Note: the PDK is modified. The flow below ran on ASAP7 with modified .lib files, in which the cells' delays, pin capacitances and power were randomly rescaled. The results are therefore not those of the original ASAP7. The other PDK files (.lef, .gds, wire RC) are unchanged.

==> src/rtl/radix4_issue.sv <==
// radix4_issue: operand FIFO + issue sequencer for an iterative radix-4 multiplier.
// Ports: s_* operand stream in, m_* multiplier side, r_* held result out, level = FIFO occupancy.
module radix4_issue #(
  parameter int WIDTH = 32,
  parameter int DEPTH = 4
) (
  input  logic                     clk,
  input  logic                     reset_n,
  input  logic                     s_valid,
  output logic                     s_ready,
  input  logic [WIDTH-1:0]         s_a,
  input  logic [WIDTH-1:0]         s_b,
  output logic                     m_nd,
  output logic [WIDTH-1:0]         m_a,
  output logic [WIDTH-1:0]         m_b,
  input  logic [2*WIDTH-1:0]       m_q,
  input  logic                     m_valid,
  output logic                     r_valid,
  input  logic                     r_ready,
  output logic [2*WIDTH-1:0]       r_q,
  output logic [$clog2(DEPTH):0]   level
);

  localparam int AW = $clog2(DEPTH);
  localparam int LW = AW + 1;

  typedef enum logic [2:0] {
    S_IDLE,
    S_ISSUE,
    S_WAIT_LO,
    S_WAIT_HI,
    S_HOLD
  } state_t;

  state_t r_state;

  logic [2*WIDTH-1:0] r_mem [DEPTH];
  logic [AW-1:0]      r_wptr;
  logic [AW-1:0]      r_rptr;
  logic [LW-1:0]      r_level;

  logic               w_full;
  logic               w_empty;
  logic               w_push;
  logic               w_pop;
  logic               w_consume;
  logic [2*WIDTH-1:0] w_head;

  assign w_full    = (r_level == LW'(DEPTH));
  assign w_empty   = (r_level == '0);
  assign s_ready   = !w_full;
  assign level     = r_level;
  assign w_push    = s_valid && !w_full;
  assign w_consume = (r_state == S_HOLD) && r_valid && r_ready;
  // Pop happens only on the edge that enters ISSUE.
  assign w_pop     = !w_empty &&
                     (((r_state == S_IDLE) && !r_valid) || w_consume);
  assign w_head    = r_mem[r_rptr];

  always_ff @(posedge clk) begin
    if (w_push) begin
      r_mem[r_wptr] <= {s_a, s_b};
    end
  end

  always_ff @(posedge clk or negedge reset_n) begin
    if (!reset_n) begin
      r_wptr  <= '0;
      r_rptr  <= '0;
      r_level <= '0;
    end else begin
      if (w_push) begin
        r_wptr <= r_wptr + 1'b1;
      end
      if (w_pop) begin
        r_rptr <= r_rptr + 1'b1;
      end
      unique case ({w_push, w_pop})
        2'b10:   r_level <= r_level + 1'b1;
        2'b01:   r_level <= r_level - 1'b1;
        default: r_level <= r_level;
      endcase
    end
  end

  always_ff @(posedge clk or negedge reset_n) begin
    if (!reset_n) begin
      r_state <= S_IDLE;
      m_nd    <= 1'b0;
      m_a     <= '0;
      m_b     <= '0;
      r_valid <= 1'b0;
      r_q     <= '0;
    end else begin
      m_nd <= 1'b0;
      unique case (r_state)
        S_IDLE: begin
          if (w_pop) begin
            r_state <= S_ISSUE;
            m_nd    <= 1'b1;
            m_a     <= w_head[2*WIDTH-1:WIDTH];
            m_b     <= w_head[WIDTH-1:0];
          end
        end
        S_ISSUE: begin
          r_state <= S_WAIT_LO;
        end
        // A level-style valid left over from the last result must drop first.
        S_WAIT_LO: begin
          if (!m_valid) begin
            r_state <= S_WAIT_HI;
          end
        end
        S_WAIT_HI: begin
          if (m_valid) begin
            r_q     <= m_q;
            r_valid <= 1'b1;
            r_state <= S_HOLD;
          end
        end
        S_HOLD: begin
          if (w_consume) begin
            r_valid <= 1'b0;
            if (w_pop) begin
              r_state <= S_ISSUE;
              m_nd    <= 1'b1;
              m_a     <= w_head[2*WIDTH-1:WIDTH];
              m_b     <= w_head[WIDTH-1:0];
            end else begin
              r_state <= S_IDLE;
            end
          end
        end
        default: begin
          r_state <= S_IDLE;
        end
      endcase
    end
  end

endmodule
==> config.mk <==
export PLATFORM = asap7
export DESIGN_NAME = radix4_issue
export DESIGN_NICKNAME = d
export VERILOG_FILES = /design/src/rtl/radix4_issue.sv
export SDC_FILE = /design/constraint.sdc
export NUM_CORES = 1
export LEC_CHECK = 0
export BUFFER_PORTS_ARGS = -buffer_cell BUFx3_ASAP7_75t_R
export CAP_MARGIN = 20
export CELL_PAD_IN_SITES_DETAIL_PLACEMENT = 1
export CELL_PAD_IN_SITES_GLOBAL_PLACEMENT = 1
export CORE_MARGIN = 3
export CORE_UTILIZATION = 45
export CORNER = TC
export CTS_BUF_LIST = BUFx4_ASAP7_75t_R BUFx8_ASAP7_75t_R
export CTS_CLUSTER_SIZE = 10
export DETAILED_ROUTE_END_ITERATION = 8
export PLACE_DENSITY_LB_ADDON = 0.1
export SLEW_MARGIN = 20
export SYNTH_ARGS = -nofsm -noshare
export SYNTH_HDL_FRONTEND = slang
export SYNTH_SLANG_ARGS = --single-unit
export TC_NLDM_LIB_FILES = /design/modified/asap7sc7p5t_AO_RVT_TT_nldm_211120.lib /design/modified/asap7sc7p5t_INVBUF_RVT_TT_nldm_220122.lib /design/modified/asap7sc7p5t_OA_RVT_TT_nldm_211120.lib /design/modified/asap7sc7p5t_SIMPLE_RVT_TT_nldm_211120.lib /design/modified/asap7sc7p5t_SEQ_RVT_TT_nldm_220123.lib
==> constraint.sdc <==
# times in ps, capacitances in fF
create_clock -name clk -period 345 [get_ports clk]
set_clock_uncertainty 15 [all_clocks]
set_input_delay 34.5 -clock clk [delete_from_list [all_inputs] [get_ports clk]]
set_output_delay 34.5 -clock clk [all_outputs]
set_load 1 [all_outputs]
==> asap7_excerpts/config.mk <==
# Some lines of asap7/config.mk
# The design's config.mk overrides what is set with ?=.
export DONT_USE_CELLS          = *x1p*_ASAP7* *xp*_ASAP7*
export DONT_USE_CELLS          += SDF* ICG*
export MIN_ROUTING_LAYER       ?= M2
export MIN_CLK_ROUTING_LAYER   ?= M4
export MAX_ROUTING_LAYER       ?= M7
==> asap7_excerpts/tech.lef <==
# Some lines of asap7/lef/asap7_tech_1x_201209.lef
LAYER M1
  TYPE ROUTING ;
  DIRECTION VERTICAL ;
  PITCH 0.036 ;
  WIDTH 0.018 ;
END M1
LAYER M2
  TYPE ROUTING ;
  DIRECTION HORIZONTAL ;
  WIDTH 0.018 ;
  PITCH 0.045 0.036 ;
END M2
LAYER M3
  TYPE ROUTING ;
  DIRECTION VERTICAL ;
  PITCH 0.036 ;
  WIDTH 0.018 ;
END M3
LAYER M4
  TYPE ROUTING ;
  DIRECTION HORIZONTAL ;
  PITCH 0.048 ;
  WIDTH 0.024 ;
END M4
LAYER M5
  TYPE ROUTING ;
  DIRECTION VERTICAL ;
  PITCH 0.048 ;
  WIDTH 0.024 ;
END M5
LAYER M6
  TYPE ROUTING ;
  DIRECTION HORIZONTAL ;
  PITCH 0.064 ;
  WIDTH 0.032 ;
END M6
LAYER M7
  TYPE ROUTING ;
  DIRECTION VERTICAL ;
  PITCH 0.064 ;
  WIDTH 0.032 ;
  TYPE ROUTING ;
  DIRECTION VERTICAL ;
END M7
# Some lines of asap7/lef/asap7sc7p5t_28_R_1x_220121a.lef
SITE asap7sc7p5t
  CLASS CORE ;
  SIZE 0.054 BY 0.270 ;
END asap7sc7p5t
==> asap7_excerpts/setRC.tcl <==
# Some lines of asap7/setRC.tcl
# Resistance in kohm and capacitance in fF, per um of wire. Final timing uses extracted values instead.
set_layer_rc -layer M2 -resistance 4.62311E-02 -capacitance 1.84542E-01
set_layer_rc -layer M3 -resistance 3.63251E-02 -capacitance 1.53955E-01
set_layer_rc -layer M4 -resistance 2.03083E-02 -capacitance 1.89434E-01
set_layer_rc -layer M5 -resistance 1.93005E-02 -capacitance 1.71593E-01
set_layer_rc -layer M6 -resistance 1.18619E-02 -capacitance 1.76146E-01
set_layer_rc -layer M7 -resistance 1.25311E-02 -capacitance 1.47030E-01
set_wire_rc -signal -resistance 3.23151E-02 -capacitance 1.73323E-01
set_wire_rc -clock -resistance 5.13971E-02 -capacitance 1.44549E-01
==> asap7_excerpts/modified/cells.lib <==
/* modified .lib (not the original values) */
/* Excerpt of the modified library that the flow read. Cells: for some kinds of gate, the type with
   the most total area after synthesis of run 1. Some cells of the worst setup path after layout of
   run 1 are included. Delay tables are given for some arcs of that path, cut to the rows and
   columns near its slews and loads. Of an arc's conditions, only those that set its delay on the
   path are kept. Further tables are examples, with their first few index points only. All files
   have the units and conditions of the first. Other cells, attributes and tables are omitted. */
/* /design/modified/asap7sc7p5t_AO_RVT_TT_nldm_211120.lib (modified) */
library (asap7sc7p5t_AO_RVT_TT_nldm_211120) {
  delay_model : table_lookup;
  capacitive_load_unit (1,ff);
  leakage_power_unit : "1pW";
  time_unit : "1ps";
  voltage_unit : "1V";
  nom_voltage : 0.7;
  lu_table_template (delay_template_7x7_x1) {
    variable_1 : input_net_transition;
    variable_2 : total_output_net_capacitance;
  }
  power_lut_template (power_template_7x7_x1) {
    variable_1 : input_transition_time;
    variable_2 : total_output_net_capacitance;
  }
  cell (AO21x1_ASAP7_75t_R) {
    area : 0.08748;
    leakage_power () {
      value : 140.746;
    }
    pin (Y) {
      direction : output;
      function : "(A1 * A2) + (B)";
      timing () {
        related_pin : "B";
        timing_sense : positive_unate;
        timing_type : combinational;
        when : "(!A1 * A2)";
        cell_fall (delay_template_7x7_x1) {
          index_1 ("20, 40");
          index_2 ("0.72, 1.44, 2.88");
          values ( \
            "13.5396, 15.2067, 18.1064", \
            "15.9179, 17.6413, 20.5882" \
          );
        }
      }
      internal_power () {
        related_pin : "B";
        when : "(!A1 * !A2)";
        rise_power (power_template_7x7_x1) {
          index_1 ("5, 10, 20");
          index_2 ("0.72, 1.44");
          values ( \
            "0.0677182, 0.0704344", \
            "0.064931, 0.0674938", \
            "0.0622001, 0.06436" \
          );
        }
      }
    }
    pin (A1) {
      direction : input;
      capacitance : 0.472621;
    }
    pin (A2) {
      direction : input;
      capacitance : 0.484517;
    }
    pin (B) {
      direction : input;
      capacitance : 0.485126;
    }
  }
}
/* /design/modified/asap7sc7p5t_INVBUF_RVT_TT_nldm_220122.lib (modified) */
library (asap7sc7p5t_INVBUF_RVT_TT_nldm_211120) {
  lu_table_template (delay_template_7x7_x1) {
    variable_1 : input_net_transition;
    variable_2 : total_output_net_capacitance;
  }
  cell (BUFx10_ASAP7_75t_R) {
    area : 0.20412;
    pin (Y) {
      direction : output;
      function : "A";
      timing () {
        related_pin : "A";
        timing_sense : positive_unate;
        timing_type : combinational;
        cell_rise (delay_template_7x7_x1) {
          index_1 ("20, 40");
          index_2 ("11.52, 23.04, 46.08");
          values ( \
            "23.8975, 28.4966, 36.8704", \
            "29.2401, 33.781, 42.208" \
          );
        }
      }
    }
    pin (A) {
      direction : input;
      capacitance : 1.27936;
    }
  }
  cell (BUFx2_ASAP7_75t_R) {
    area : 0.0729;
    leakage_power () {
      value : 109.141;
    }
    pin (Y) {
      direction : output;
      function : "A";
    }
    pin (A) {
      direction : input;
      capacitance : 0.566336;
    }
  }
  cell (INVx1_ASAP7_75t_R) {
    area : 0.04374;
    leakage_power () {
      value : 43.485;
    }
    pin (Y) {
      direction : output;
      function : "!A";
      timing () {
        related_pin : "A";
        timing_sense : negative_unate;
        timing_type : combinational;
        cell_rise (delay_template_7x7_x1) {
          index_1 ("5, 10, 20");
          index_2 ("0.72, 1.44, 2.88");
          values ( \
            "3.868, 5.5111, 8.72228", \
            "4.87164, 6.5049, 9.69522", \
            "6.49219, 8.55042, 11.8522" \
          );
        }
      }
    }
    pin (A) {
      direction : input;
      capacitance : 0.502142;
    }
  }
}
/* /design/modified/asap7sc7p5t_OA_RVT_TT_nldm_211120.lib (modified) */
library (asap7sc7p5t_OA_RVT_TT_nldm_211120) {
  lu_table_template (delay_template_7x7_x1) {
    variable_1 : input_net_transition;
    variable_2 : total_output_net_capacitance;
  }
  cell (OA211x2_ASAP7_75t_R) {
    area : 0.11664;
    leakage_power () {
      value : 264.605;
    }
    pin (Y) {
      direction : output;
      function : "(A1 * B * C) + (A2 * B * C)";
    }
    pin (A1) {
      direction : input;
      capacitance : 0.37095;
    }
    pin (A2) {
      direction : input;
      capacitance : 0.39285;
    }
    pin (B) {
      direction : input;
      capacitance : 0.299297;
    }
    pin (C) {
      direction : input;
      capacitance : 0.307385;
    }
  }
  cell (OA21x2_ASAP7_75t_R) {
    area : 0.10206;
    pin (Y) {
      direction : output;
      function : "(A1 * B) + (A2 * B)";
      timing () {
        related_pin : "A2";
        timing_sense : positive_unate;
        timing_type : combinational;
        cell_rise (delay_template_7x7_x1) {
          index_1 ("20, 40");
          index_2 ("2.88, 5.76");
          values ( \
            "28.7889, 35.1427", \
            "34.2161, 40.6171" \
          );
        }
      }
    }
    pin (A1) {
      direction : input;
      capacitance : 0.42156;
    }
    pin (A2) {
      direction : input;
      capacitance : 0.444517;
    }
    pin (B) {
      direction : input;
      capacitance : 0.435217;
    }
  }
}
/* /design/modified/asap7sc7p5t_SIMPLE_RVT_TT_nldm_211120.lib (modified) */
library (asap7sc7p5t_SIMPLE_RVT_TT_nldm_211120) {
  lu_table_template (delay_template_7x7_x1) {
    variable_1 : input_net_transition;
    variable_2 : total_output_net_capacitance;
  }
  power_lut_template (power_template_7x7_x1) {
    variable_1 : input_transition_time;
    variable_2 : total_output_net_capacitance;
  }
  cell (AND2x2_ASAP7_75t_R) {
    area : 0.08748;
    leakage_power () {
      value : 172.254;
    }
    pin (Y) {
      direction : output;
      function : "(A * B)";
    }
    pin (A) {
      direction : input;
      capacitance : 0.425327;
    }
    pin (B) {
      direction : input;
      capacitance : 0.463163;
    }
  }
  cell (AND3x1_ASAP7_75t_R) {
    area : 0.08748;
    pin (Y) {
      direction : output;
      function : "(A * B * C)";
      timing () {
        related_pin : "C";
        timing_sense : positive_unate;
        timing_type : combinational;
        cell_rise (delay_template_7x7_x1) {
          index_1 ("10, 20");
          index_2 ("0.72, 1.44, 2.88, 5.76");
          values ( \
            "17.9705, 20.7398, 25.521, 34.2636", \
            "19.2665, 22.0285, 26.7982, 35.5361" \
          );
        }
      }
    }
    pin (A) {
      direction : input;
      capacitance : 0.518984;
    }
    pin (B) {
      direction : input;
      capacitance : 0.486653;
    }
    pin (C) {
      direction : input;
      capacitance : 0.486015;
    }
  }
  cell (NAND2x1_ASAP7_75t_R) {
    area : 0.08748;
    leakage_power () {
      value : 124.993;
    }
    pin (Y) {
      direction : output;
      function : "(!A) + (!B)";
      timing () {
        related_pin : "A";
        timing_sense : negative_unate;
        timing_type : combinational;
        cell_rise (delay_template_7x7_x1) {
          index_1 ("10, 20");
          index_2 ("1.44, 2.88");
          values ( \
            "14.5478, 20.0796", \
            "18.0043, 23.6046" \
          );
        }
      }
    }
    pin (A) {
      direction : input;
      capacitance : 0.802048;
    }
    pin (B) {
      direction : input;
      capacitance : 0.802168;
    }
  }
  cell (NOR2x1_ASAP7_75t_R) {
    area : 0.08748;
    leakage_power () {
      value : 113.247;
    }
    pin (Y) {
      direction : output;
      function : "(!A * !B)";
      timing () {
        related_pin : "B";
        timing_sense : negative_unate;
        timing_type : combinational;
        cell_fall (delay_template_7x7_x1) {
          index_1 ("80, 160, 320");
          index_2 ("0.72, 1.44, 2.88");
          values ( \
            "14.3338, 18.432, 24.9241", \
            "19.1524, 24.7445, 33.5771", \
            "25.8196, 33.4299, 45.2166" \
          );
        }
      }
      internal_power () {
        related_pin : "B";
        rise_power (power_template_7x7_x1) {
          index_1 ("5, 10, 20");
          index_2 ("0.72, 1.44");
          values ( \
            "0.273697, 0.279061", \
            "0.26502, 0.273274", \
            "0.259062, 0.26346" \
          );
        }
      }
    }
    pin (A) {
      direction : input;
      capacitance : 1.01137;
    }
    pin (B) {
      direction : input;
      capacitance : 1.02735;
    }
  }
  cell (OR3x1_ASAP7_75t_R) {
    area : 0.08748;
    leakage_power () {
      value : 151.143;
    }
    pin (Y) {
      direction : output;
      function : "(A) + (B) + (C)";
      timing () {
        related_pin : "A";
        timing_sense : positive_unate;
        timing_type : combinational;
        cell_rise (delay_template_7x7_x1) {
          index_1 ("5, 10, 20");
          index_2 ("0.72, 1.44");
          values ( \
            "9.44634, 11.6191", \
            "10.6361, 12.8048", \
            "12.6773, 14.8513" \
          );
        }
      }
    }
    pin (A) {
      direction : input;
      capacitance : 0.597424;
    }
    pin (B) {
      direction : input;
      capacitance : 0.558593;
    }
    pin (C) {
      direction : input;
      capacitance : 0.558881;
    }
  }
  cell (TIEHIx1_ASAP7_75t_R) {
    area : 0.04374;
    leakage_power () {
      value : 0.99959;
    }
    pin (H) {
      direction : output;
      function : "1";
    }
  }
  cell (XNOR2x2_ASAP7_75t_R) {
    area : 0.16038;
    leakage_power () {
      value : 255.46;
    }
    pin (Y) {
      direction : output;
      function : "(A * B) + (!A * !B)";
      timing () {
        related_pin : "A";
        timing_sense : positive_unate;
        timing_type : combinational;
        when : "B";
        cell_rise (delay_template_7x7_x1) {
          index_1 ("5, 10");
          index_2 ("1.44, 2.88");
          values ( \
            "13.183, 15.4078", \
            "13.8781, 16.1026" \
          );
        }
      }
    }
    pin (A) {
      direction : input;
      capacitance : 0.768397;
    }
    pin (B) {
      direction : input;
      capacitance : 0.742875;
    }
  }
}
/* /design/modified/asap7sc7p5t_SEQ_RVT_TT_nldm_220123.lib (modified) */
library (asap7sc7p5t_SEQ_RVT_TT_nldm_220123) {
  lu_table_template (delay_template_7x7) {
    variable_1 : input_net_transition;
    variable_2 : total_output_net_capacitance;
  }
  power_lut_template (passive_power_template_7x1) {
    variable_1 : input_transition_time;
  }
  cell (DFFASRHQNx1_ASAP7_75t_R) {
    area : 0.37908;
    pin (QN) {
      direction : output;
      function : "IQN";
      timing () {
        related_pin : "CLK";
        timing_sense : non_unate;
        timing_type : rising_edge;
        cell_fall (delay_template_7x7) {
          index_1 ("10, 20, 40");
          index_2 ("0.72, 1.44, 2.88");
          values ( \
            "29.175, 32.3233, 37.2305", \
            "30.988, 34.1371, 39.0453", \
            "34.0433, 37.1962, 42.1059" \
          );
        }
      }
    }
    pin (CLK) {
      direction : input;
      capacitance : 0.425867;
    }
    pin (D) {
      direction : input;
      capacitance : 0.516745;
    }
    pin (RESETN) {
      direction : input;
      capacitance : 0.680607;
    }
    pin (SETN) {
      direction : input;
      capacitance : 0.993094;
    }
    ff (IQN,IQNN) {
      clear : "!SETN";
      clocked_on : "CLK";
      next_state : "!D";
      preset : "!RESETN";
    }
  }
  cell (DFFHQNx1_ASAP7_75t_R) {
    area : 0.2916;
    leakage_power () {
      value : 277.982;
    }
    pin (QN) {
      direction : output;
      function : "IQN";
    }
    pin (CLK) {
      direction : input;
      capacitance : 0.436757;
      internal_power () {
        when : "(!D * !QN)";
        fall_power (passive_power_template_7x1) {
          index_1 ("5, 10");
          values ( \
            "0.56236, 0.558997" \
          );
        }
      }
    }
    pin (D) {
      direction : input;
      capacitance : 0.514116;
    }
    ff (IQN,IQNN) {
      clocked_on : "CLK";
      next_state : "!D";
    }
  }
}
(results with the modified .lib)
# Word level (Yosys, flattened, before mapping)

Memory sizes are Yosys's and may differ from the RTL's.
Index checks and enable logic that the tools add are counted.

Register bits after elaboration: 140
Bits in writable memories: 256
Input bits: 133
Output and inout bits: 134
Logic and storage cells: 64
Memories: 1

Memories:

| name  | depth | bits a word | read ports | clocked after memory_dff | write ports | RTL line | RTL |
|---|---|---|---|---|---|---|---|
| r_mem | 4     | 64          | 1          | 0                        | 1           | 37       | `logic [2*WIDTH-1:0] r_mem [DEPTH];` |

$add $sub $neg: 4
Equal/unequal tests: 11
Mux-type cells: 21
Reductions and logical operators: 18

Operators with widths:

| kind                  | count |
|---|---|
| $mux W32              | 4 |
| $pmux W32 S2          | 2 |
| $pmux W3 S5           | 1 |
| $mux W3               | 4 |
| $ne A2 B2 Y1 const B  | 4 |
| $mux W1               | 7 |
| $eq A3 B2 Y1 const B  | 2 |
| $eq A3 B3 Y1 const B  | 2 |
| $logic_not A3 Y1      | 2 |
| $pmux W3 S2           | 1 |
| $reduce_bool A2 Y1    | 3 |
| $logic_and A1 B1 Y1   | 5 |
| $add A2 B1 Y2 const B | 2 |
| $pmux W1 S2           | 2 |
| $reduce_and A2 Y1     | 2 |
| $reduce_and A4 Y1     | 1 |
| $add A3 B1 Y3 const B | 1 |
| $eq A3 B1 Y1 const B  | 1 |
| $logic_not A1 Y1      | 3 |
| $reduce_and A3 Y1     | 1 |
| $sub A3 B1 Y3 const B | 1 |
| $eq A2 B1 Y1 const B  | 1 |
| $eq A2 B2 Y1 const B  | 1 |
| $logic_or A1 B1 Y1    | 1 |

# Logic depth before layout (Yosys ltp)

Gate-level depths: netlist of run 1.

Depth after elaboration: 8
Depth in mapped cells: 9
Depth with buffers taken out: 5

# Worst setup path before layout of run 1

OpenSTA, ideal clock, no wires.

Kind: reg2reg
Start: reg r_state[2]
End: reg m_b[12]
Setup time: 9.8 ps
Arrival: 179.8 ps
Required time: 320.2 ps
Slack: 140.4 ps
Cell stages (with the launch flop): 9
Buffers on the path: 4
Clock period less this slack: 204.6 ps
Path through: DFFASRHQNx1 -> OR3x1 -> AO221x1 -> BUFx6f -> INVx1 -> BUFx6f -> BUFx4f -> OA21x2 -> BUFx6f

Longest elaborated chain between the ends: 8
Elaborated cells between the ends (all ways): 13
Those cells by class: eq/ne (2); mux (3); reduce/logical (8)

Ends and longest elaborated chain:

| element                           | RTL line | RTL |
|---|---|---|
| from (decl)                       | 35       | `state_t r_state;` |
| from (signal assigned)            | 88       | `r_state <= S_IDLE;` |
| from (signal assigned)            | 99       | `r_state <= S_ISSUE;` |
| from (signal assigned)            | 106      | `r_state <= S_WAIT_LO;` |
| $eq A3 B3 Y1                      | 54, 96   |  |
| $logic_and A1 B1 Y1 (2 in series) | 54       | `assign w_consume = (r_state == S_HOLD) && r_valid && r_ready;` |
| $logic_or A1 B1 Y1                | 57       | `(((r_state == S_IDLE) && !r_valid) \|\| w_consume);` |
| $logic_and A1 B1 Y1               | 56       | `assign w_pop = !w_empty &&` |
| $mux W32 (2 in series)            | --       |  |
| $pmux W32 S2                      | 96       | `unique case (r_state)` |
| to (signal assigned)              | 102      | `m_b <= w_head[WIDTH-1:0];` |
| to (signal assigned)              | 128      | `m_b <= w_head[WIDTH-1:0];` |
| to (decl)                         | 15       | `output logic [WIDTH-1:0] m_b,` |

Several ways; a longest one is shown, not always the timed one. The select of a mux whose other input is x is not followed.
A chain may end at the register's enable or synchronous reset.

# Worst setup path in the final report of run 1

Start: reg r_level[1] (netlist: level[1])
End: mem r_mem[2][15] in the netlist's numbering

Longest elaborated chain between the ends: 5

Ends and longest elaborated chain:

| element                       | RTL line | RTL |
|---|---|---|
| from (decl)                   | 40       | `logic [LW-1:0] r_level;` |
| from (signal assigned)        | 79       | `2'b10: r_level <= r_level + 1'b1;` |
| from (signal assigned)        | 80       | `2'b01: r_level <= r_level - 1'b1;` |
| from (signal assigned)        | 81       | `default: r_level <= r_level;` |
| $eq A3 B3 Y1                  | 49       | `assign w_full = (r_level == LW'(DEPTH));` |
| $logic_not A1 Y1              | 53       | `assign w_push = s_valid && !w_full;` |
| $logic_and A1 B1 Y1           | 53       |  |
| $mux W1                       | 61       | `if (w_push) begin` |
| $mux W1 (implied by the code) | 62       | `r_mem[r_wptr] <= {s_a, s_b};` |
| to (decl)                     | 37       |  |

No other way between the ends.

# Use of the excerpt's cells after synthesis of run 1

Instances and area:

| library cell                  | count | area of all instances (um^2) |
|---|---|---|
| DFFHQNx1                      | 256   | 74.650 |
| DFFASRHQNx1                   | 140   | 53.071 |
| AO21x1                        | 325   | 28.431 |
| NOR2x1                        | 257   | 22.482 |
| OA211x2                       | 131   | 15.280 |
| INVx1                         | 270   | 11.810 |
| NAND2x1                       | 133   | 11.635 |
| BUFx2                         | 115   | 8.384 |
| OA21x2                        | 67    | 6.838 |
| OR3x1                         | 71    | 6.211 |
| AND2x2                        | 65    | 5.686 |
| XNOR2x2                       | 6     | 0.962 |
| AND3x1                        | 4     | 0.350 |
| TIEHIx1                       | 1     | 0.044 |
| types not in the excerpt (11) | 88    | 10.570 |
| total                         | 1929  | 256.404 |

# Worst setup path after layout of run 1, arc by arc

Extracted parasitics: loads include the wires, and delays are computed at the effective capacitance, not at the whole load.

Kind: reg2reg
Launch clock arrival: 71.4 ps

Arcs:

| library cell | timing arc | edges        | input wire delay (ps) | slew at the input (ps) | output load (fF) | cell delay (ps) | arrival at the output (ps) |
|---|---|---|---|---|---|---|---|
| DFFASRHQNx1  | CLK -> QN  | rise -> fall | 0.0                   | 12.5                   | 2.63             | 36.7            | 108.1 |
| NAND2x1      | A -> Y     | fall -> rise | 0.1                   | 19.9                   | 2.34             | 21.4            | 129.6 |
| OA21x2       | A2 -> Y    | rise -> rise | 0.4                   | 27.5                   | 2.98             | 30.9            | 160.9 |
| AND3x1       | C -> Y     | rise -> rise | 0.4                   | 19.2                   | 2.76             | 26.2            | 187.5 |
| BUFx10       | A -> Y     | rise -> rise | 0.2                   | 22.6                   | 19.48            | 25.5            | 213.2 |
| BUFx24       | A -> Y     | rise -> rise | 5.8                   | 28.8                   | 65.14            | 26.4            | 245.3 |
| NOR2x1       | B -> Y     | rise -> fall | 51.5                  | 162.6                  | 0.66             | 18.8            | 315.6 |
| AO21x1       | B -> Y     | fall -> fall | 0.1                   | 21.5                   | 0.70             | 13.7            | 329.3 |
| BUFx2        | A -> Y     | fall -> fall | 0.1                   | 7.4                    | 0.64             | 14.9            | 344.3 |

Arrival: 344.4 ps
Required time: 399.1 ps
Slack: 54.8 ps

(results with the modified .lib)
==> impl_metrics.tcl, run 1 <==
set metrics [dict create \
    clkSinkCount 396 \
    seq_area_frac_synth 0.498 \
    critPathSlowestCell "DFFASRHQNx1" \
    critical_path.startpoint_type "register" \
    cp.depth 8 \
    ys_types 25 \
    timing.final.ws_setup_ps 54.8 \
    place_area_um2 276 \
    dr.pass1.iters 4 \
    wl_m3_um 3290 \
    overflow 0 \
    worst_pin_slew_ps 214 \
    htreeDepth 2 \
    cts_tree "done" \
    syn-cell-area_um2 256 \
    grt_pass1_vias 18579 \
    die_h_um 29.9 \
    drt_iter0_drc 360 \
    port_buffers 266 \
    max_stage_delay_ps 37 \
    fin_setup_tns_ps 0 \
    max_clock_freq_mhz 3450 \
    drc 0 \
    hold_violations 0 \
    power.density_nw_per_um2 20500 \
    min_delay_path_depth 5 \
    seqPwrFrac 0.438 \
    initial_core_util 0.458 \
    p_leak_nw 288 \
    wl_m2_um 2650 \
    cp_cell_sequence "NAND2x1 > OA21x2 > AND3x1 > BUFx10 > BUFx24 > NOR2x1 > AO21x1 > BUFx2" \
    critical_path_buf_inv_count 3 \
    synthCells 1929 \
    wirelength_um 6980 \
    ir_drop_mv 6.35 \
    synthTopCellsByCount "325 x AO21x1, 270 x INVx1, 257 x NOR2x1" \
    yosys_most_used_dff "DFFHQNx1" \
    grt_usage 0.0914 \
    ant_nets 0 \
    hold_class "in -> reg" \
    period_needed_ps 290 \
    num_rows 87 \
    syn_to_final_growth_pct 25.3 \
    cts_buffers 46 \
    async_flop_share 0.354 \
    nets 2805 \
    ff2ff_path_depth 8 \
    finalNonFillerCells 2880 \
    slew_violations 0 \
    yosysWarnings 1 \
    yosysTopAreaCell "DFFHQNx1" \
    switchingPower_mw 2.21 \
    cts-root-buf "BUFx8" \
    clkLatencyLatePin_ps 73 \
    yosys-top-cells-area "DFFHQNx1 29%, DFFASRHQNx1 21%, AO21x1 11%" \
    grt_pass1_wl_um 10500 \
    final_cell_area_um2 321 \
    p_comb_frac 0.430 \
    synth_top_area_share 0.291 \
    intPower_mw 4.38 \
    timing.final.crit_share 0.841 \
    via_per_inst 6.63 \
    clk_pin_slew_worst_paths_ps 12 \
    cp-end-kind "register" \
    cp.required_ps 399 \
    dieArea_um2 892 \
    crit_family "buffers and inverters" \
    clkPwrFrac 0.133 \
    worst-setup-path-type "reg -> reg" \
    die_w_um 29.9 \
    final_layout_size_suffix_gt1_frac 0.396 \
    synth.most_common_cell "AO21x1" \
    outcome "complete, no violations" \
    fillers 4176 \
    setup_viol 0 \
    post_cts_resized 0 \
    sw_frac_of_total 0.335 \
    ys_seq_elements 396 \
    clockBufferDepth 3 \
    dp_hpwl_um 4070 \
    gp_congestion 0.546 \
    routedWlPerCell_um 2.42 \
    crit_arrival_ps 344 \
    dp_cells 2339 \
    num_io_pins 267 \
    final_core_util 0.574 \
    core_um2 559 \
    crit_fanout 68 \
    maxCapViolations 0 \
    relSlewSlack 0.331 \
    grt_max_degree 146 \
    syn_area_per_cell_um2 0.133 \
    rsz0062_at_grt "false" \
    diodes 0 \
    dp_slack_ps 96.8 \
    num_vias 19100 \
    wl_m4_um 752 \
]
==> per-stage QoR <==
step / hold WS (ps) / total power, mW
floorplan: 8.07 / 5.12
global placement: 20.2 / 5.45
detailed placement: 20.3 / 5.50
CTS: 0.0662 / 6.57
global route: 0.260 / 6.87
finish: 4.90 / 6.59
==> area by class of cell <==
cell class,count,area [um^2],share of cell area
clock buffers,50,8.75,0.0272
flip-flops and latches,396,128,0.398
tie cells,140,6.12,0.0191
multi-input cells,1069,99.0,0.308
repair buffers,749,61.3,0.191
well taps,174,5.07,0.0158
inverters,270,11.8,0.0368
clock inverters,32,1.43,0.00445
==> worst register-to-register path, stage delays in order, from the launching register on <==
cell	delay, ps
DFFASRHQNx1	37
NAND2x1	22
OA21x2	31
AND3x1	27
BUFx10	26
BUFx24	32
NOR2x1	70
AO21x1	14
BUFx2	15
==> logic make-up after synthesis <==
group	share of synthesized area
and+or+nand+nor	0.183
DFF	0.498
buffers and inverters	0.115
AOI/OAI and AO/OA	0.200
xor gates and xnor gates	0.00375
other	0.000171
==> registers in the layout (all words and copies together) (netlist names) <==
name	cells
m_a	32
m_b	32
r_state	3
level	3
m_nd	1
r_rptr	2
r_wptr	2
r_q	64
r_valid	1
r_mem	256
==> cell usage in the layout, fill, tap and decap left out <==
master and count:
INVx1 301, AO221x1 1, DFFHQNx1 256, AND2x2 65, BUFx8 50, BUFx6f 11, BUFx2 456, INVx3 1
BUFx10 3, OA21x2 67, BUFx24 4, AO22x1 1, NOR2x1 257, NAND2x1 133, OR3x1 71, DFFASRHQNx1 140
AND3x1 4, OAI21x1 3, OR4x1 1, OR2x2 2, XNOR2x2 6, BUFx3 275, AO21x1 325, OA211x2 131
TIEHIx1 140, AND4x1 1, NAND2x2 1
==> layer usage <==
metal / track usage / share of wire
M2: 0.198 / 0.38
M3: 0.185 / 0.47
M4: 0.0368 / 0.11
M5: 0.0252 / 0.043
M6: 0 / 0
M7: 0 / 0
==> what timing repair did <==
action / 4_1_cts / 5_1_grt
hold buffers: 455 / 1
hold endpoints to repair: 358 / 1
endpoints found under the setup margin: 0 / 0
setup buffers: 0 / 0
==> final timing paths <==
| check | startpoint | to | slack (ps) |
|---|---|---|---|
| setup / recovery | level[1]$_DFFE_PN0P_ | r_mem[2][15]$_DFFE_PP_ | 55 |
| hold / removal | m_q[45] | r_q[45]$_DFFE_PN0P_ | 5 |
| setup reg to reg | level[1]$_DFFE_PN0P_ | r_mem[2][15]$_DFFE_PP_ | 55 |
| hold reg to reg | r_q[43]$_DFFE_PN0P_ | r_q[43]$_DFFE_PN0P_ | 20 |
| max in group asynchronous | reset_n | m_a[12]$_DFFE_PN0P_ | 256 |
| min in group asynchronous | reset_n | m_b[24]$_DFFE_PN0P_ | 9 |
==> power groups by stage <==
stage	Combinational [mW]	Sequential (mW)	Clock (mW)
after global placement	2.55	2.90	0
after floorplan	2.24	2.87	0
after CTS	2.80	2.88	0.884
after detailed placement	2.58	2.91	0
after global routing	3.02	2.92	0.931
final	2.83	2.88	0.875
(Power assumes the default switching activity.)
==> run 2, diff against run 1 <==
--- a/config.mk
+++ b/config.mk
@@ -5,6 +5,7 @@
 export SDC_FILE = /design/constraint.sdc
 export NUM_CORES = 1
 export LEC_CHECK = 0
+export ABC_AREA = 1
 export BUFFER_PORTS_ARGS = -buffer_cell BUFx3_ASAP7_75t_R
 export CAP_MARGIN = 20
 export CELL_PAD_IN_SITES_DETAIL_PLACEMENT = 1
==> constraint.sdc (replaced) <==
# times in ps, capacitances in fF
create_clock -name clk -period 270 [get_ports clk]
set_clock_uncertainty 15 [all_clocks]
set_input_delay 27 -clock clk [delete_from_list [all_inputs] [get_ports clk]]
set_output_delay 27 -clock clk [all_outputs]
set_load 1 [all_outputs]
(results with the modified .lib)
==> run 2 against run 1 <==
Effect of this change:
- combinational power is 57% higher
- clock power increased by 27%
- flip-flop and latch count unchanged
- total power up 38%
- first-iteration DRC count fell by 3.3%
- critical path type unchanged
- setup slack got worse by 42 ps
- via count grew 13%
- fmax is 13% higher
- routed wire length is 13% higher
- die area grew 3.7%
- utilization up 2.2 points
- area after synthesis grew 4.7%
- critical endpoint is now r_mem[0][17]$_DFFE_PP_
==> impl_metrics.tcl, run 2 <==
set metrics [dict create \
    synth.most_common_cell "INVx1" \
    rr_endpoint "r_mem[0][17]$_DFFE_PP_" \
    ff2ff_path_depth 9 \
    overflow 0 \
    post_cts_resized 0 \
    dieArea_um2 926 \
    syn_area_per_cell_um2 0.132 \
    layout_common_cells "588 x BUFx2, 373 x INVx1, 337 x AO21x1" \
    synth_top_area_share 0.278 \
    final_common_cell "BUFx2" \
    wl_m4_um 784 \
    ant_nets 0 \
    grt_pass1_vias 20505 \
    crit_arrival_ps 307 \
    top_regs "r_mem: 256 flops, r_q: 64 flops" \
    nets 3105 \
    port_buffers 266 \
    setup_viol 0 \
    rsz0062_at_grt "false" \
    dp_slack_ps 37.0 \
    cts-hold-fix-buffers 522 \
    design_power_total_mw 9.11 \
    p_leak_nw 291 \
    timing.final.crit_share 0.951 \
    syn_to_final_growth_pct 29.9 \
    critPathSlowestCell "DFFASRHQNx1" \
    largest_register "r_mem" \
    crit_start "level[0]$_DFFE_PN0P_" \
    clkLatencyLatePin_ps 73 \
    crit_top_cell "NOR2x2" \
    critical_path_buf_inv_count 3 \
    num_vias 21670 \
    routedWlPerCell_um 2.48 \
    gp_congestion 0.554 \
    wirelength_um 7900 \
    maxCapViolations 0 \
    ir_drop_mv 8.62 \
    hold_class "in -> reg" \
    grt_pass1_wl_um 11400 \
    final_cell_area_um2 349 \
    syn-cell-area_um2 268 \
    fillers 4502 \
    die_h_um 30.4 \
    cts_tree "done" \
    timing.final.ws_setup_ps 13.2 \
    ys_types 27 \
    worst-setup-path-type "reg -> reg" \
    hold_slack_ps 6.70 \
    cp-end-kind "register" \
    power.density_nw_per_um2 26100 \
    wl_m3_um 3810 \
    hold_violations 0 \
    fin_setup_tns_ps 0 \
    cts-root-buf "BUFx8" \
    yosysWarnings 1 \
    relSlewSlack 0.410 \
    via_per_inst 6.81 \
    max_clock_freq_mhz 3890 \
    cp.required_ps 320 \
    cp-endpoint "r_mem[0][17]$_DFFE_PP_" \
    synthTopCellsByCount "346 x INVx1, 337 x AO21x1, 256 x DFFHQNx1" \
    num_io_pins 267 \
    r2r_slack_ps 13 \
    worst_pin_slew_ps 189 \
    outcome "complete, no violations" \
    yosys-top-cells-area "DFFHQNx1 28%, DFFASRHQNx1 20%, AO21x1 11%" \
    yosysTopAreaCell "DFFHQNx1" \
    clockBufferDepth 3 \
    dr.pass1.iters 4 \
    die_w_um 30.4 \
    dp_cells 2513 \
    wl_m2_um 3030 \
    max_stage_delay_ps 40 \
    core_um2 585 \
    initial_core_util 0.459 \
    clkSinkCount 396 \
    grt_usage 0.0950 \
    cts_buffers 47 \
    seq_area_frac_synth 0.476 \
    crit_family "simple AND/OR/NAND/NOR gates" \
    largest_register_ffs 256 \
    final_layout_size_suffix_gt1_frac 0.354 \
    rr_startpoint "level[0]$_DFFE_PN0P_" \
    diodes 0 \
    post_cts.repair.setup_buffers 0 \
    dp_hpwl_um 4450 \
    num_rows 89 \
    finalNonFillerCells 3182 \
    drc 0 \
    synthCells 2030 \
    ys_seq_elements 396 \
    grt_max_degree 128 \
    yosys_most_used_dff "DFFHQNx1" \
    final_core_util 0.596 \
    cp_cell_sequence "INVx2 > NOR2x2 > AO21x1 > NOR2x2 > AND2x4 > BUFx6f > NOR2x1 > AOI21x1 > BUFx2" \
    cp.depth 9 \
    period_needed_ps 257 \
    htreeDepth 2 \
    place_area_um2 296 \
    slew_violations 0 \
    async_flop_share 0.354 \
    clk_pin_slew_worst_paths_ps 14 \
    critical_path.startpoint_type "register" \
    drt_iter0_drc 348 \
    crit_fanout 29 \
]
[run 2: layout make-up]
type                            instances  area (um^2)  area share
Sequential cell                       396          128       0.366
Inverter                              350         15.4      0.0442
Tap cell                              178         5.19      0.0149
Timing Repair Buffer                  899         72.2       0.207
Multi-Input combinational cell       1138          112       0.321
Clock buffer                           49         8.57      0.0246
Tie cell                              140         6.12      0.0176
Clock inverter                         32         1.69     0.00485
[run 2: routing by layer]
layer | track usage | up-vias
M1 | - | 8226
M2 | 0.215 | 12148
M3 | 0.193 | 1118
M4 | 0.0286 | 176
M5 | 0.0251 | 2
M6 | 0 | 0
M7 | 0 | -
[run 2: cell families (layout without fill, tap and decap cells)]
group / after synthesis / in the layout / synth area share
xor+xnor: 7 / 7 / 0.00418
flops: 396 / 396 / 0.476
other cells: 1 / 140 / 0.000163
buf+inv: 495 / 1330 / 0.108
simple gates: 436 / 436 / 0.144
compound gates: 695 / 695 / 0.268
[run 2: how the worst min path moves through the flow]
stage	start	to	slack, ps	depth (start not counted)
floorplan	reset_n	level[0]$_DFFE_PN0P_	0.6	0
global placement	r_mem[1][4]$_DFFE_PP_	r_mem[1][4]$_DFFE_PP_	11	1
detailed placement	r_mem[1][13]$_DFFE_PP_	r_mem[1][13]$_DFFE_PP_	12	1
CTS	r_ready	r_valid$_DFFE_PN0P_	-27	5
global route	s_b[14]	r_mem[1][14]$_DFFE_PP_	2	6
finish	s_a[13]	r_mem[1][45]$_DFFE_PP_	7	6
[run 2: worst min-delay path, cell delays in order]
cell and delay [ps]:
BUFx2 13, BUFx2 14, BUFx3 13, BUFx2 15, AND3x1 11, AO21x1 9
[run 2: where the power goes]
| part | leakage (nW) | total [mW] | internal (mW) | switching, mW |
|---|---|---|---|---|
| Sequential | 99.7 | 3.57 | 3.15 | 0.423 |
| Clock | 10.2 | 1.11 | 0.520 | 0.590 |
| Combinational | 181 | 4.44 | 1.95 | 2.49 |
| Total | 291 | 9.11 | 5.61 | 3.50 |
==> run 3, diff against run 2 <==
--- a/config.mk
+++ b/config.mk
@@ -17,6 +17,7 @@
 export CTS_CLUSTER_SIZE = 10
 export DETAILED_ROUTE_END_ITERATION = 8
 export PLACE_DENSITY_LB_ADDON = 0.1
+export SETUP_SLACK_MARGIN = 40.0
 export SLEW_MARGIN = 20
 export SYNTH_ARGS = -nofsm -noshare
 export SYNTH_HDL_FRONTEND = slang
(results with the modified .lib)
==> run 3 against run 2 <==
Effect of this change:
- critical path depth down 4
- combinational power fell by 3%
- clock power hardly changed
- design area is 0.94% lower
- count of clock-buffer cells in the layout stayed put
- sequential share of layout area is 0.35 points higher
- largest power group unchanged
- global-route usage is 0.17 points higher
- die area is the same
- routed wire length down 2.6%
==> impl_metrics.tcl, run 3 (same netlist as run 2, synthesis figures left out) <==
set metrics [dict create \
    port_buffers 266 \
    cts_tree "done" \
    wl_m2_um 2980 \
    nets 3056 \
    cts_buffers 47 \
    worst-setup-path-type "reg -> reg" \
    grt_usage 0.0967 \
    grt_pass1_wl_um 11600 \
    final_core_util 0.590 \
    num_rows 89 \
    cp-end-kind "register" \
    clkLatencyLatePin_ps 73 \
    num_vias 21317 \
    ant_nets 0 \
    cp.required_ps 323 \
    cts-root-buf "BUFx8" \
    diodes 0 \
    hold_slack_ps 5.88 \
    power.density_nw_per_um2 26000 \
    dp_slack_ps 37.0 \
    highest_layer "M5" \
    largest_register_ffs 256 \
    clk_pin_slew_worst_paths_ps 14 \
    die_w_um 30.4 \
    dieArea_um2 926 \
    final_layout_size_suffix_gt1_frac 0.343 \
    gp_congestion 0.554 \
    wl_m3_um 3670 \
    outcome "complete, no violations" \
    slew_violations 0 \
    crit_fanout 127 \
    htreeDepth 2 \
    routedWlPerCell_um 2.46 \
    overflow 0 \
    wl_m4_um 772 \
    core_um2 585 \
    clkSinkCount 396 \
    max_clock_freq_mhz 4410 \
    syn_to_final_growth_pct 28.7 \
    num_io_pins 267 \
    p_leak_nw 289 \
    drt_iter0_drc 366 \
    rsz0062_at_grt "false" \
    initial_core_util 0.459 \
    timing.final.crit_share 0.840 \
    clockBufferDepth 3 \
    grt_pass1_vias 20638 \
    die_h_um 30.4 \
    crit_arrival_ps 280 \
    final_common_cell "BUFx2" \
    grt_max_degree 128 \
    critical_path.startpoint_type "register" \
    via_per_inst 6.80 \
    dp_hpwl_um 4450 \
    ir_drop_mv 8.50 \
    worst_pin_slew_ps 171 \
    dr.pass1.iters 4 \
    wirelength_um 7700 \
    maxCapViolations 0 \
    r2r_slack_ps 43 \
    fillers 4443 \
    relSlewSlack 0.464 \
    timing.final.ws_setup_ps 43.1 \
    ff2ff_path_depth 5 \
    hold_class "in -> async" \
    fin_setup_tns_ps 0 \
    largest_register "r_mem" \
    rr_endpoint "m_a[31]$_DFFE_PN0P_" \
    drc 0 \
    setup_viol 0 \
    layout_common_cells "535 x BUFx2, 373 x INVx1, 336 x AO21x1" \
    rr_startpoint "r_rptr[1]$_DFFE_PN0P_" \
    top_regs "r_mem: 256 flops, r_q: 64 flops" \
    hold_violations 0 \
    period_needed_ps 227 \
]
run 3: cell count changes in the layout (fill, tap and decap cells not counted):
cell and change:
BUFx2 -53, BUFx3 +2, AND2x4 -1, AND2x6 +1
AO21x1 -1, AO21x2 +1, BUFx12f +1, BUFx4 +1
BUFx4f +1, BUFx6f -1, INVx2 -1, INVx4 +1
run 3: final cells by class:
| cell class | count | area, um^2 | area share |
|---|---|---|---|
| Sequential cell | 396 | 128 | 0.370 |
| Multi-Input combinational cell | 1138 | 112 | 0.324 |
| Inverter | 350 | 15.5 | 0.0447 |
| Clock inverter | 32 | 1.69 | 0.00490 |
| Timing Repair Buffer | 850 | 68.8 | 0.199 |
| Tie cell | 140 | 6.12 | 0.0177 |
| Clock buffer | 49 | 8.57 | 0.0248 |
| Tap cell | 178 | 5.19 | 0.0150 |
run 3: per-layer routing:
layer,vias to the layer above,GRT usage
M6,0,0
M7,-,0
M1,8128,-
M3,1092,0.197
M2,11916,0.219
M5,0,0.0232
M4,181,0.0309
run 3: what timing repair did:
| item | 4_1_cts | 5_1_grt |
|---|---|---|
| resized for setup | 2 | 5 |
| setup endpoints to repair | 78 | 173 |
| setup buffers | 2 | 2 |
| hold buffers | 520 | 15 |
| cloned | 0 | 0 |
| endpoints found under the hold margin | 471 | 15 |
| pin swaps | 1 | 0 |
run 3: worst max-delay path: stages (launching register included):
cell	delay [ps]
DFFASRHQNx1	36
BUFx10	38
OA21x2	53
AOI22x1	9
NOR2x1	10
AO21x1	13
run 3: through the flow:
step | cell area, um^2 | power (mW) | instances
6_report | 345 | 8.97 | 3133
5_1_grt | 345 | 9.37 | 3133
2_1_floorplan | 275 | 6.73 | 2169
3_3_place_gp | 296 | 7.49 | 2513
3_5_place_dp | 296 | 7.56 | 2513
4_1_cts | 344 | 8.95 | 3116
run 3: where the power goes:
group,internal (mW),switching [mW],leakage [nW],total (mW)
Sequential,3.15,0.416,99.7,3.56
Combinational,1.86,2.44,179,4.30
Clock,0.520,0.585,10.2,1.11
run 3: worst max-delay path by stage:
stage / start / end / slack, ps
after detailed placement: level[1]$_DFFE_PN0P_ / r_mem[0][14]$_DFFE_PP_ / 37
after global routing: level[1]$_DFFE_PN0P_ / r_mem[3][48]$_DFFE_PP_ / 40
final: r_rptr[1]$_DFFE_PN0P_ / m_a[31]$_DFFE_PN0P_ / 43
after CTS: level[1]$_DFFE_PN0P_ / r_mem[0][14]$_DFFE_PP_ / 43
after global placement: level[1]$_DFFE_PN0P_ / r_mem[0][14]$_DFFE_PP_ / 39
after floorplan: level[1]$_DFFE_PN0P_ / r_mem[0][10]$_DFFE_PP_ / 85
